File: src/rtl/cpu_ctrl_pkg.sv
// Shared definitions for the CPU run/step control blocks: FSM state encoding
// and the completed-step counter width.
package cpu_ctrl_pkg;

   typedef enum logic [2:0] {
      ST_IDLE   = 3'd0,
      ST_STEP   = 3'd1,
      ST_ACK    = 3'd2,
      ST_RUN    = 3'd3,
      ST_HALTED = 3'd4
   } state_t;

   localparam int unsigned STEP_CNT_W = 16;

endpackage

File: src/rtl/sync_ff.sv
// Multi-flop synchroniser for a single asynchronous level, with asynchronous
// active-low clear of every stage.
module sync_ff #(
   parameter int unsigned STAGES = 2
) (
   input  logic clk,
   input  logic rst_n,
   input  logic d,
   output logic q
);

   logic [STAGES-1:0] ff;

   always_ff @(posedge clk or negedge rst_n) begin
      if (!rst_n) begin
         ff <= '0;
      end else begin
         ff <= {ff[STAGES-2:0], d};
      end
   end

   assign q = ff[STAGES-1];

endmodule

File: src/rtl/step_ctrl.sv
// Push-button "go" consumer: synchronises go_req, runs the four-phase go_req/go_ack
// handshake and turns each press into a step burst or free run of cpu_en.
// Optional completed-step counter on step_cnt when STEP_CTRL_COUNT_EN is defined.
module step_ctrl
   import cpu_ctrl_pkg::*;
#(
   parameter int unsigned STEP_CYCLES = 1,
   parameter int unsigned SYNC_STAGES = 2
) (
   input  logic                  clk,
   input  logic                  rst_n,
   input  logic                  go_req,
   output logic                  go_ack,
   input  logic                  mode_run,
   input  logic                  halt,
   output logic                  cpu_en,
   output logic                  busy,
   output logic [STEP_CNT_W-1:0] step_cnt
);

   state_t     state, nxt;
   logic [7:0] burst, burst_nxt;
   logic       req_s, req_d;
   logic       en_nxt, ack_nxt, busy_nxt;

   sync_ff #(.STAGES(SYNC_STAGES)) u_sync (
      .clk   (clk),
      .rst_n (rst_n),
      .d     (go_req),
      .q     (req_s)
   );

   always_ff @(posedge clk or negedge rst_n) begin
      if (!rst_n) begin
         state  <= ST_IDLE;
         burst  <= '0;
         req_d  <= 1'b0;
         cpu_en <= 1'b0;
         go_ack <= 1'b0;
         busy   <= 1'b0;
      end else begin
         state  <= nxt;
         burst  <= burst_nxt;
         req_d  <= req_s;
         cpu_en <= en_nxt;
         go_ack <= ack_nxt;
         busy   <= busy_nxt;
      end
   end

   // Outputs are registered from the next state, so halt sampled at an edge
   // suppresses cpu_en for the cycle that edge would otherwise have started.
   always_comb begin
      nxt       = state;
      burst_nxt = burst;
      case (state)
         ST_IDLE: begin
            if (req_s) begin
               if (halt) begin
                  nxt = ST_ACK;
               end else if (mode_run) begin
                  nxt = ST_RUN;
               end else begin
                  nxt       = ST_STEP;
                  burst_nxt = 8'(STEP_CYCLES);
               end
            end
         end
         ST_STEP: begin
            if (halt) begin
               nxt = ST_HALTED;
            end else if (burst == 8'd1) begin
               nxt = ST_ACK;
            end else begin
               burst_nxt = burst - 8'd1;
            end
         end
         ST_ACK: begin
            if (!req_s) nxt = ST_IDLE;
         end
         ST_RUN: begin
            // The entry press is still visible on req_s for a few cycles;
            // only a fresh rising edge counts as the stop press.
            if (halt) begin
               nxt = ST_HALTED;
            end else if (req_s && !req_d) begin
               nxt = ST_ACK;
            end
         end
         ST_HALTED: begin
            if (req_s) nxt = ST_ACK;
         end
         default: nxt = ST_IDLE;
      endcase

      en_nxt   = (nxt == ST_STEP) || (nxt == ST_RUN);
      ack_nxt  = (nxt == ST_ACK) || ((state == ST_IDLE) && (nxt == ST_RUN));
      busy_nxt = (nxt != ST_IDLE);
   end

`ifdef STEP_CTRL_COUNT_EN
   logic                  step_done;
   logic [STEP_CNT_W-1:0] step_cnt_q;

   assign step_done = (state == ST_STEP) && !halt && (burst == 8'd1);

   always_ff @(posedge clk or negedge rst_n) begin
      if (!rst_n) begin
         step_cnt_q <= '0;
      end else if (step_done) begin
         step_cnt_q <= step_cnt_q + STEP_CNT_W'(1);
      end
   end

   assign step_cnt = step_cnt_q;
`else
   assign step_cnt = '0;
`endif

endmodule

File: config.mk
export PLATFORM = ihp-sg13g2
export DESIGN_NAME = step_ctrl
export DESIGN_NICKNAME = d
export VERILOG_FILES = /design/src/rtl/cpu_ctrl_pkg.sv /design/src/rtl/sync_ff.sv /design/src/rtl/step_ctrl.sv
export SDC_FILE = /design/constraint.sdc
export NUM_CORES = 1
export LEC_CHECK = 0
export ABC_AREA = 1
export BUFFER_PORTS_ARGS = -buffer_cell sg13g2_buf_1
export CORE_AREA = 22 22 85 88
export DETAILED_ROUTE_END_ITERATION = 7
export DIE_AREA = 0 0 107 110
export GPL_ROUTABILITY_DRIVEN = 0
export PLACE_DENSITY = 0.75
export RECOVER_POWER = 100
export SYNTH_ARGS = -nofsm -noshare
export SYNTH_HDL_FRONTEND = slang
export SYNTH_SLANG_ARGS = --single-unit
File: constraint.sdc
create_clock -name clk -period 1.9 [get_ports clk]
set_input_delay 0.19 -clock clk [delete_from_list [all_inputs] [get_ports clk]]
set_output_delay 0.19 -clock clk [all_outputs]
set_load 0.02 [all_outputs]
==> results, run 1 <==
- The run finished with clean final reports.
- The maximum fanout count along the critical path is 6.
- The library cell used most frequently in the layout, excluding fill and tap cells, is sg13g2_nand2_1.
- The max-fanout violation count came to 0.
- The clock network power share is 0.109.
- Data on the critical path is required at its endpoint by between 1.5 and 2 ns.
- Counting the buffers created by CTS gives 5.
- The Metal3 routing resource usage after global routing is 0.0592.
- The final max-slew violation count is 0.
- The count of H-tree levels built during CTS is 2.
- The total clock sinks is 16.
- The remaining antenna violation count is 0.
- The first-pass GRT wire length is 4.50 mm.
- Setup slack on the critical path of the routed design comes to ~0.8 ns.
- Setup repair after global routing left no endpoint under its margin.
- The first-pass iteration count of the detailed router is 4.
- The width of the chip is 107 µm.
- The count of cells resized by post-cts repair is 0.
- The synthesized area divided by synthesized cell count is about 14 µm².
- The number of violations of the max-capacitance limit is 0.
- The area growth from synthesis to layout is 5.08%.
- The routed length per instance is ~21 µm.
- The net switching fraction of the power is 0.323.
- For this run, the number of Yosys warnings is 1.
- Once detailed placement completed, the half-perimeter wirelength came to about 2.3 mm.
- The die covers 11800 µm².
- For this design the ratio of total power to cell area is approximately 660 nW/µm².
- The number of setup buffers added after CTS is 0.
- For this block, the routed nets add up to approximately 2.8 mm of wire.
- The worst-case headroom to the max-slew limit is 0.909.
- For this run, the register share of the synthesized area comes to 0.477.
- The type of the setup path with the least slack is register to register.
- The initial utilization of the core area, before any placement, comes to 0.407.
- During placement, the flow inserted port buffers numbering 7.
- In this run, the number of DRC markers left after iteration 0 of detailed routing was 40.
- At the placement stage, the worst setup path has a slack of ~0.88 ns.
- At the worst endpoint, the arrival time is between 1 and 1.5 ns.
- The number of failing hold endpoints at the final stage is 0.
- The antenna cell count is 0.
- Setup violations remaining at the end of the flow were counted as 0.
- For this run, the total global-route usage over all layers was measured as 0.0374.
- The most congested layer reported by global routing is Metal2.
- The static leakage is about 0.15 µW.
- The clock tree from TritonCTS is done.
- The number of synthesized register bits is 16.
- The tap cell instance count is 0.
- In the finished design, the share of the clock period the worst path needs comes to 0.584.
- The worst vdd rail ir drop is approximately 7.7 mV.
- The setup clock skew after layout is approximately 0.0050 ns.
- Clock-pin slew was measured on the worst setup and hold paths at about 0.050 ns.
- The worst path in the final design needs a cycle of roughly 1.1 ns, including I/O delays and setup.
- The internal power is slightly below 800 µW.
- The number of buffers on the longest clock path is 2.
- Entering global routing, the biggest net connects 9 pins.
- 24 I/O pins were placed.
- For flop-to-flop paths, the worst setup slack is between 0.7 and 0.8 ns.
- The via count of the first global-routing pass is between 700 and 800.
- The hold buffer count at cts is 0.
- Adding up every negative setup slack in the final design gives 0 ns.
- The number of vias per cell after detailed routing is around 5.4.
- The clock reaches the later pin of the worst-skew pair after roughly 0.19 ns.
- The vertical extent of the die is 110 µm.
- Derived from the worst setup path, the maximum achievable clock frequency is between 900 and 1000 MHz.
- The kind of capture point of the worst setup path is a register.
- The worst setup path is launched from a register.
- Across all hold checks on the routed design, the worst slack comes to 0.0816 ns.
- In the global route stage, Metal4 resource usage came out at 0.00163.
- In the global route stage, Metal2 resource usage came out at 0.0923.
- The part of the power in combinational logic is 0.334.
- The core region is 4040 µm².
- The gate count after technology mapping is 120.
- The residual DRC count is 0.
- The global route total overflow is 0.
- The clock tree root driver cell is sg13g2_buf_2.
- The post-synth design cell area is approximately 1600 µm².
- The slew of the pin with the lowest slew margin is roughly 0.23 ns.
- In this run the power spent charging and discharging nets is between 300 and 400 µW.
- The number of different library cells used by synthesis comes to 22.
- The routed layout has 717 vias.
- In the layout the commonest cells are sg13g2_nand2_1, sg13g2_inv_1, sg13g2_tielo, sg13g2_dfrbpq_1, sg13g2_o21ai_1.
- The min-delay analysis places its worst path in the category input port to register.
- The number of nets in the finished design is 140.
- The share of total power dissipated in sequential elements is 0.558.
- The number of placement rows is 17.
- The number of antenna violations at the first check in global routing came to 0.
- Of the cells placed in the final design, the portion with a size suffix greater than 1 is 0.120.
==> registers in the layout (all words and copies together) (netlist names) <==
| register | flops |
|---|---|
| req_d | 1 |
| burst | 8 |
| busy | 1 |
| state | 3 |
| u_sync.ff | 2 |
| go_ack | 1 |
==> cells in the mapped netlist <==
master | n | area, µm²
sg13g2_a21oi_1 | 2 | 18.1
sg13g2_a21oi_2 | 1 | 14.5
sg13g2_a22oi_1 | 1 | 10.8
sg13g2_and2_1 | 1 | 9.07
sg13g2_buf_1 | 16 | 116
sg13g2_dfrbpq_1 | 16 | 784
sg13g2_inv_1 | 14 | 76.2
sg13g2_inv_2 | 1 | 7.26
sg13g2_inv_4 | 3 | 32.7
sg13g2_nand2_1 | 20 | 145
sg13g2_nand2_2 | 4 | 43.5
sg13g2_nand2b_1 | 3 | 27.2
sg13g2_nand3_1 | 4 | 36.3
sg13g2_nand4_1 | 1 | 10.9
sg13g2_nor2_1 | 9 | 65.3
sg13g2_nor2_2 | 7 | 76.2
sg13g2_nor2b_1 | 1 | 9.07
sg13g2_nor3_1 | 1 | 9.07
sg13g2_nor4_1 | 1 | 10.9
sg13g2_o21ai_1 | 10 | 90.7
sg13g2_tielo | 1 | 7.26
sg13g2_xnor2_1 | 3 | 43.5
==> metrics by stage <==
stage	total power, µW	cell area, µm²	cells	util
after CTS	1150	1750	133	0.432
after global routing	1210	1730	133	0.427
after detailed placement	1030	1700	128	0.421
after floorplan	944	1750	135	-
after global placement	1010	1700	128	0.421
final	1140	1730	133	0.427
==> layer usage <==
metal,vias to the layer above,wire length (µm)
Metal5,-,0
Metal4,0,103
Metal3,24,1260
Metal2,316,1420
Metal1,377,-
==> worst max-delay path: stages, from the launching register on <==
cell,delay (ns)
sg13g2_dfrbpq_1,0.22
sg13g2_inv_1,0.07
sg13g2_nor2_1,0.07
sg13g2_nand2_1,0.09
sg13g2_nor2_1,0.08
sg13g2_nand2_1,0.09
sg13g2_nand2_1,0.13
sg13g2_inv_1,0.13
sg13g2_o21ai_1,0.06
sg13g2_o21ai_1,0.06
==> path summary, 6_finish.rpt <==
kind                                     endpoint                    from  depth (start not counted)
min in group asynchronous  u_sync.ff[0]$_DFF_PN0_                   rst_n                          2
max in group asynchronous    burst[7]$_DFFE_PN0P_                   rst_n                          2
min                        u_sync.ff[0]$_DFF_PN0_                  go_req                          1
max                          burst[0]$_DFFE_PN0P_    burst[0]$_DFFE_PN0P_                          9
max reg2reg                  burst[0]$_DFFE_PN0P_    burst[0]$_DFFE_PN0P_                          9
min reg2reg                u_sync.ff[1]$_DFF_PN0_  u_sync.ff[0]$_DFF_PN0_                          0
==> area by class of cell <==
class                   count  area [µm²]
clock buffers               5        45.4
repair buffers              9        65.3
tie cells                  16         116
inverters                  18         109
flip-flops and latches     16         784
multi-input cells          69         608
fillers                   259        2310
==> power by group through the flow <==
stage / registers (µW) / clock network, µW / logic (µW)
global placement: 637 / 0 / 375
detailed placement: 642 / 0 / 391
CTS: 636 / 125 / 393
finish: 633 / 124 / 379
global route: 643 / 137 / 428
floorplan: 646 / 0 / 298
==> cells by family after synthesis <==
logic type                count (synthesis)  share of synthesized area
xor gates and xnor gates                  3                     0.0265
buffers and inverters                    34                      0.141
AOI/OAI and AO/OA                        14                     0.0817
and+or+nand+nor                          52                      0.269
other                                     1                    0.00442
DFF                                      16                      0.477
(Power assumes the default switching activity.)
==> run 2: changes to the inputs <==
--- a/config.mk
+++ b/config.mk
@@ -11,7 +11,7 @@
 export DETAILED_ROUTE_END_ITERATION = 7
 export DIE_AREA = 0 0 107 110
 export GPL_ROUTABILITY_DRIVEN = 0
-export PLACE_DENSITY = 0.75
+export PLACE_DENSITY = 0.77
 export RECOVER_POWER = 100
 export SYNTH_ARGS = -nofsm -noshare
 export SYNTH_HDL_FRONTEND = slang
==> constraint.sdc (replaced) <==
create_clock -name clk -period 0.93 [get_ports clk]
set_input_delay 0.093 -clock clk [delete_from_list [all_inputs] [get_ports clk]]
set_output_delay 0.093 -clock clk [all_outputs]
set_load 0.02 [all_outputs]
==> results, run 2 (synthesis gave the netlist of run 1 again) <==
- Of all nets on the critical path, the largest fanout is 6.
- The register-to-register setup slack is -0.01 ns.
- The startpoint identified for the worst register-to-register timing path is state[2]$_DFF_PN0_.
- The count of H-tree levels built during CTS is 2.
- STA puts the critical path data required time at 1.00 ns.
- Data on the critical path arrives at its endpoint at 1.01 ns.
- The smallest clock period supported by the final layout is computed as around 0.94 ns.
- The final max-slew violation count is 0.
- The initialized floorplan defines 17 standard-cell rows.
- 0 antenna diodes ended up in the layout.
- The number of vias per cell after detailed routing is between 5 and 6.
- The largest registers in the layout are burst: 8 flops, state: 3 flops, u_sync.ff: 2 flops.
- The initial utilization of the core area, before any placement, comes to 0.407.
- The number of antenna violations at the first check in global routing is 0.
- The root buffer cell chosen for the clock tree is sg13g2_buf_2.
- The first-pass iteration count of the detailed router is 4.
- The routed length on Metal3 is 1.12 mm.
- The cell type with the highest occurrence count on the critical path is sg13g2_nand2_1.
- Counting along the longest clock path gives a buffer depth of 2.
- The number of flip-flops under the largest register name is 8.
- The power density over cell area is between 1000 and 1500 nW/µm².
- The family of cells with the greatest summed delay on the critical path is simple AND/OR/NAND/NOR gates.
- The final cycle utilization of the critical path is 1.01.
- The die covers 11800 µm².
- Across all hold checks on the routed design, the worst slack comes to roughly 0.15 ns.
- The setup-violating endpoint count in the final report is 3.
- The sum of Metal4 wire segment lengths after detailed routing is about 110 µm.
- The flow ran to the end, but the final reports show violations.
- The global route total overflow is 0.
- In the final layout, the multi-input gates occupy 650 µm².
- The number of ports placed on the die boundary is 24.
- The first-pass GRT wire length is ~4.7 mm.
- Buffers placed on the I/O ports in this run total 7.
- The total buffers and inverters traversed by the critical path is 1.
- The storage element area is ~800 µm².
- The register bank with the most flops is burst.
- The post-detailed-placement cell area is 1760 µm².
- After routing the design area is ~1900 µm².
- In the final layout, the share of cells above drive strength 1 is 0.211.
- The post-detailed-placement half-perimeter wirelength is approximately 2.3 mm.
- The final layout contains approximately 160 nets.
- The vertical extent of the die is 110 µm.
- The final worst setup slack is -0.0131 ns.
- The number of buffers inserted during clock tree synthesis is 5.
- The final route contains about 780 vias.
- In this run the worst setup path begins at state[2]$_DFF_PN0_.
- The clock tree from TritonCTS is done.
- Summed over all layers, the routed wires come to around 3.1 mm.
- The share of the core filled with cells in the final layout is 0.478.
- The routed length per instance is roughly 20 µm.
- The overall routing resource usage is 0.0384.
- Max-cap violations in this run came to 0.
- The maximum clock frequency is ~1100 MHz.
- After clock tree synthesis, the clock-pin slew on the worst setup and hold paths is about 0.050 ns.
- For this run, design rule violations remaining after detail routing come to 0.
- The checks that failed: negative setup slack.
- At the later pin of the worst-skew pair, clock insertion delay measures around 0.18 ns.
- Summing internal, switching and leakage power gives 2560 µW.
- The delay of the slowest cell on the worst path is roughly 0.2 ns.
- In the layout the commonest cells are sg13g2_buf_1, sg13g2_nand2_1, sg13g2_tielo, sg13g2_inv_1, sg13g2_dfrbpq_1.
- The max-fanout violation count came to 0.
- The slew of the pin with the lowest slew margin is 0.220 ns.
- Entering global routing, the biggest net connects 9 pins.
- The post-route Metal2 wirelength is approximately 1.9 mm.
- For the final database, setup skew stands at 0.00750 ns.
- The total clock sinks is 16.
- The count of nets left with antenna violations once routing finished came out at 0.
- Setup repair after global routing could not meet its margin everywhere.
- Counting the fill cells in the layout gives ~250.
- The type of origin of the critical path is a register.
- The number of DRC markers after the initial detailed-route iteration is 45.
- The static leakage is roughly 0.14 µW.
- The kind of capture point of the worst setup path is a register.
- The width of the chip is 107 µm.
- The worst-case headroom to the max-slew limit is 0.912.
- The library cell used most frequently in the layout, excluding fill and tap cells, is sg13g2_buf_1.
- The via count of the first global-routing pass is just under 800.
- The number of failing hold endpoints at the final stage was 0.
- In this run the standard cell core region covers a little over 4000 µm².
- On the critical path, the stage with the largest delay is an instance of sg13g2_dfrbpq_2.
- The signal on the critical path passes through nor2_2 -> nand2_1 -> nor2_1 -> nor2_2 -> nand2_2 -> buf_1 -> nand2_1 -> nand2_1.
- The type of the setup path with the least slack is register to register.
- Across the VDD grid, the largest voltage drop is 7.46 mV.
- The flow inserted 0 tap cells.
- The synthesis-to-finish area growth is 17.4%.
- In this run the worst hold path is classified as input port to async pin.
==> run 2: cell types whose count changed in the layout (fill, tap and decap cells not counted), moves of 2 or more <==
cell | before | now
sg13g2_buf_1 | 9 | 27
sg13g2_nand2_1 | 22 | 16
sg13g2_nand2_2 | 2 | 8
sg13g2_dfrbpq_1 | 16 | 12
sg13g2_dfrbpq_2 | 0 | 4
sg13g2_inv_1 | 16 | 14
sg13g2_nor2_1 | 9 | 7
sg13g2_nor2_2 | 7 | 9
==> run 2: repair_timing <==
item	CTS	global route
resized for setup	3	8
endpoints found under the hold margin	1	0
setup buffers	2	9
pin swaps	4	9
setup endpoints to repair	3	12
hold buffers	1	0
==> run 2: layer usage <==
metal | global-route usage | vias up | part of all wire
Metal1 | - | 419 | -
Metal2 | 0.107 | 337 | 0.60
Metal3 | 0.0529 | 27 | 0.36
Metal4 | 0 | 0 | 0.034
Metal5 | 0 | - | 0
==> run 2: cell type report <==
class / instances / area share
clock buffer: 5 / 0.0235
inverter: 18 / 0.0602
multi-input combinational: 69 / 0.336
sequential: 16 / 0.410
tie: 16 / 0.0602
timing repair buffer: 28 / 0.110
==> run 2: worst reg2reg max path: cells and delay by family (launching register included) <==
kind	cells	stage delay, ns
and+or+nand+nor	7	0.54
buffers and inverters	1	0.10
DFF	1	0.20
==> run 2: metrics by stage <==
step	setup TNS (ns)	std cells	worst slack (ns)
final	-0.0223	152	-0.0131
after global routing	-0.682	152	-0.0960
after CTS	0	143	0.00645
after detailed placement	-0.0593	135	-0.0249
after global placement	0	135	0.00223
after floorplan	0	135	0.0886
==> run 2: where the power goes <==
group	switching (µW)	internal, µW
sequential	89.6	1200
clock	145	106
combinational	624	392
==> run 2: worst paths after layout <==
kind                                           to  cells after the start
hold reg to reg            u_sync.ff[1]$_DFF_PN0_                      0
min in group clk                 go_ack$_DFF_PN0_                      3
hold / removal               burst[5]$_DFFE_PN0P_                      1
setup / recovery             burst[7]$_DFFE_PN0P_                      8
setup reg to reg             burst[7]$_DFFE_PN0P_                      8
max in group asynchronous      state[1]$_DFF_PN0_                      2
==> run 3: changes to the inputs <==
==> constraint.sdc (replaced) <==
create_clock -name clk -period 0.8 [get_ports clk]
set_input_delay 0.08 -clock clk [delete_from_list [all_inputs] [get_ports clk]]
set_output_delay 0.08 -clock clk [all_outputs]
set_load 0.02 [all_outputs]
==> results, run 3 (synthesis gave the netlist of run 1 again) <==
- Subtracting the final worst setup slack from the clock period gives about 0.95 ns.
- The sum of Metal4 wire segment lengths after detailed routing is about 130 µm.
- Internal power comes to 2130 µW.
- The launch instance of the worst register-to-register path is state[0]$_DFF_PN0_.
- Counting along the longest clock path gives a buffer depth of 2.
- The analysis attributes to net switching a power of around 1100 µW.
- Of the total power, the share spent switching nets is 0.330.
- The final max-slew violation count was 0.
- In this run the static leakage power is between 0.1 and 0.15 µW.
- The register bank with the most flops is burst.
- Detailed routing placed a total of between 1 and 1.5 mm of wire on Metal3.
- In this run, CTS created clock tree buffers numbering 5.
- The clock tree root driver cell is sg13g2_buf_2.
- The via count of the first global-routing pass is between 800 and 900.
- The total clock sinks is 16.
- The total area of multi-input combinational cells is 653 µm².
- The synthesis-to-finish area growth is 27.5%.
- The final route contains between 800 and 900 vias.
- Across the run, the number of max-cap violations was 0.
- The routed length per instance is ~19 µm.
- The width of the chip is 107 µm.
- The register-to-register setup slack is -0.15 ns.
- The max-fanout violation count came to 0.
- Among all stages on the critical path, the largest delay is contributed by sg13g2_dfrbpq_1.
- The final cycle utilization of the critical path is 1.18.
- The part of the power in combinational logic is 0.418.
- The overall routing resource usage is 0.0402.
- The first global-routing pass estimated approximately 5.1 mm of wire.
- Clock-pin slew was measured on the worst setup and hold paths at roughly 0.05 ns.
- The clock network power share is 0.110.
- In the layout the commonest cells are sg13g2_buf_1, sg13g2_nand2_1, sg13g2_tielo, sg13g2_inv_1.
- The total area inside the core boundary comes to 4040 µm².
- Measured against its own limit, the worst slew margin works out to 0.912.
- Setup repair after global routing could not meet its margin everywhere.
- The flow ran to the end, but the final reports show violations.
- The first TritonRoute pass finished after 4 iterations.
- The post-route Metal2 wirelength is between 1.5 and 2 mm.
- The number of nets in the finished design is approximately 180.
- The final sum of negative setup slack is -1.21 ns.
- On the worst path, the slowest cell contributes a delay of around 0.24 ns.
- The signal arrival time at the worst endpoint is roughly 1 ns.
- The critical path goes through inv_1 -> nand2_1 -> nor2_1 -> nor2_2 -> nand2_2 -> o21ai_1 -> nand2_1.
- The origin of the worst setup path is state[0]$_DFF_PN0_.
- The number of flip-flops under the largest register name is 8.
- On the final layout, the worst clock skew is about 0.012 ns.
- The final worst setup slack is -0.146 ns.
- Broken down by cell family, the worst path's largest delay share belongs to simple AND/OR/NAND/NOR gates.
- The initial utilization of the core area, before any placement, comes to 0.407.
- The number of ports placed on the die boundary is 24.
- After routing the design area is roughly 2100 µm².
- Together, buffers and inverters on the worst path number 1.
- The floorplan step defined a die boundary enclosing between 10000 and 15000 µm².
- The destination of the worst register-to-register timing path is burst[6]$_DFFE_PN0P_.
- After detailed routing, the total wire length is roughly 3.2 mm.
- The most numerous cell type found on the critical path is sg13g2_nand2_1.
- The critical path in this run is classified as register to register.
- The setup-violating endpoint count in the final report is 11.
- At the pin with the least slew margin, the transition time is roughly 0.22 ns.
- STA classifies the critical path startpoint as a register.
- The clock reaches the later pin of the worst-skew pair after approximately 0.19 ns.
- The H-tree was split into 2 levels.
- In the final layout, the share of cells above drive strength 1 is 0.220.
- The number of failing hold endpoints at the final stage came to 0.
- The antenna cell count is 0.
- The layout has ~250 filler cells.
- For this block, the initial DRC count from the detailed router was 28.
- The largest registers in the layout are burst: 8 flops, state: 3 flops, u_sync.ff: 2 flops.
- The final reports fail on negative setup slack.
- Data on the critical path is required at its endpoint by between 0.8 and 0.9 ns.
- The worst-case IR drop observed on VDD is slightly below 9 mV.
- Counting tap cells, the placed design contains a total of 155 instances.
- The vertical extent of the die is 110 µm.
- Of all nets on the critical path, the largest fanout is 6.
- The residual DRC count is 0.
- The number of non-filler instances in the completed layout is 173.
- STA classifies the critical path endpoint as a register.
- Entering global routing, the biggest net connects 9 pins.
- The clock tree from TritonCTS is done.
- The number of antenna violations at the first check in global routing is 0.
- The power density over cell area is 1520 nW/µm².
- The number of vias per cell after detailed routing is 4.95.
- The commonest non-fill, non-tap cell in the layout is sg13g2_buf_1.
- The storage element area is between 700 and 800 µm².
- After global routing the overflow that remains totals 0.
- The number of cells on the worst reg-to-reg path is 7.
- The worst hold path belongs to the class input port to async pin.
- In this run the remaining antenna-violating nets after routing total 0.
- The sequential power share is 0.472.
- After legalization and detailed placement, the total HPWL measured between 2 and 2.5 mm.
- In this run the core area contains 17 standard-cell rows.
- Buffers placed on the I/O ports in this run total 7.
- The post-detailed-placement cell area is approximately 1900 µm².
- The tap cell instance count is 0.
- The maximum clock frequency is between 1000 and 1500 MHz.
run 3: cell type report:
class                      count  area share
tie                           16      0.0554
clock buffer                   8      0.0320
inverter                      18      0.0554
timing repair buffer          46       0.165
multi-input combinational     69       0.312
sequential                    16       0.380
run 3: worst reg2reg max path: cells and delay by family (launching register included):
family                 cells  stage delay, ns
AO/OA/AOI/OAI              1            0.14
AND/OR/NAND/NOR            5            0.37
flip-flops                 1            0.24
buffers and inverters      1            0.09
run 3: how the worst max path moves through the flow:
stage / end / slack (ns) / depth (start not counted)
after detailed placement: burst[6]$_DFFE_PN0P_ / -0.13 / 6
final: burst[6]$_DFFE_PN0P_ / -0.15 / 7
after floorplan: busy$_DFF_PN0_ / -0.01 / 7
after global routing: burst[1]$_DFFE_PN0P_ / -0.21 / 8
after CTS: busy$_DFF_PN0_ / -0.09 / 7
after global placement: burst[3]$_DFFE_PN0P_ / -0.07 / 7
run 3: power by group through the flow:
stage,clock (µW),sequential [µW],combinational [µW]
finish,349,1500,1330
global route,378,1520,1480
CTS,355,1500,1260
detailed placement,0,1510,1130
global placement,0,1510,1080
floorplan,0,1550,708
run 3: per-layer routing:
metal   share of wire  global-route usage  vias to the layer above
Metal1              -                   -                      455
Metal2           0.52               0.101                      377
Metal3           0.44              0.0634                       25
Metal4          0.040            0.000408                        0
Metal5              0                   0                        -
run 3: metrics by stage:
stage	total power (µW)	setup WS, ns	util	hold WS, ns
floorplan	2260	-0.0124	-	0.112
global placement	2590	-0.0705	0.471	0.167
detailed placement	2640	-0.127	0.471	0.165
finish	3180	-0.146	0.519	0.0808
global route	3370	-0.211	0.519	0.0683
CTS	3110	-0.0890	0.514	0.0788
run 3: repair_timing:
| item | 4_1_cts | 5_1_grt |
|---|---|---|
| resized for setup | 8 | 6 |
| pin swaps | 10 | 11 |
| endpoints found under the setup margin | 12 | 12 |
| setup buffers | 9 | 0 |
| hold buffers | 1 | 0 |
| hold endpoints to repair | 1 | 0 |
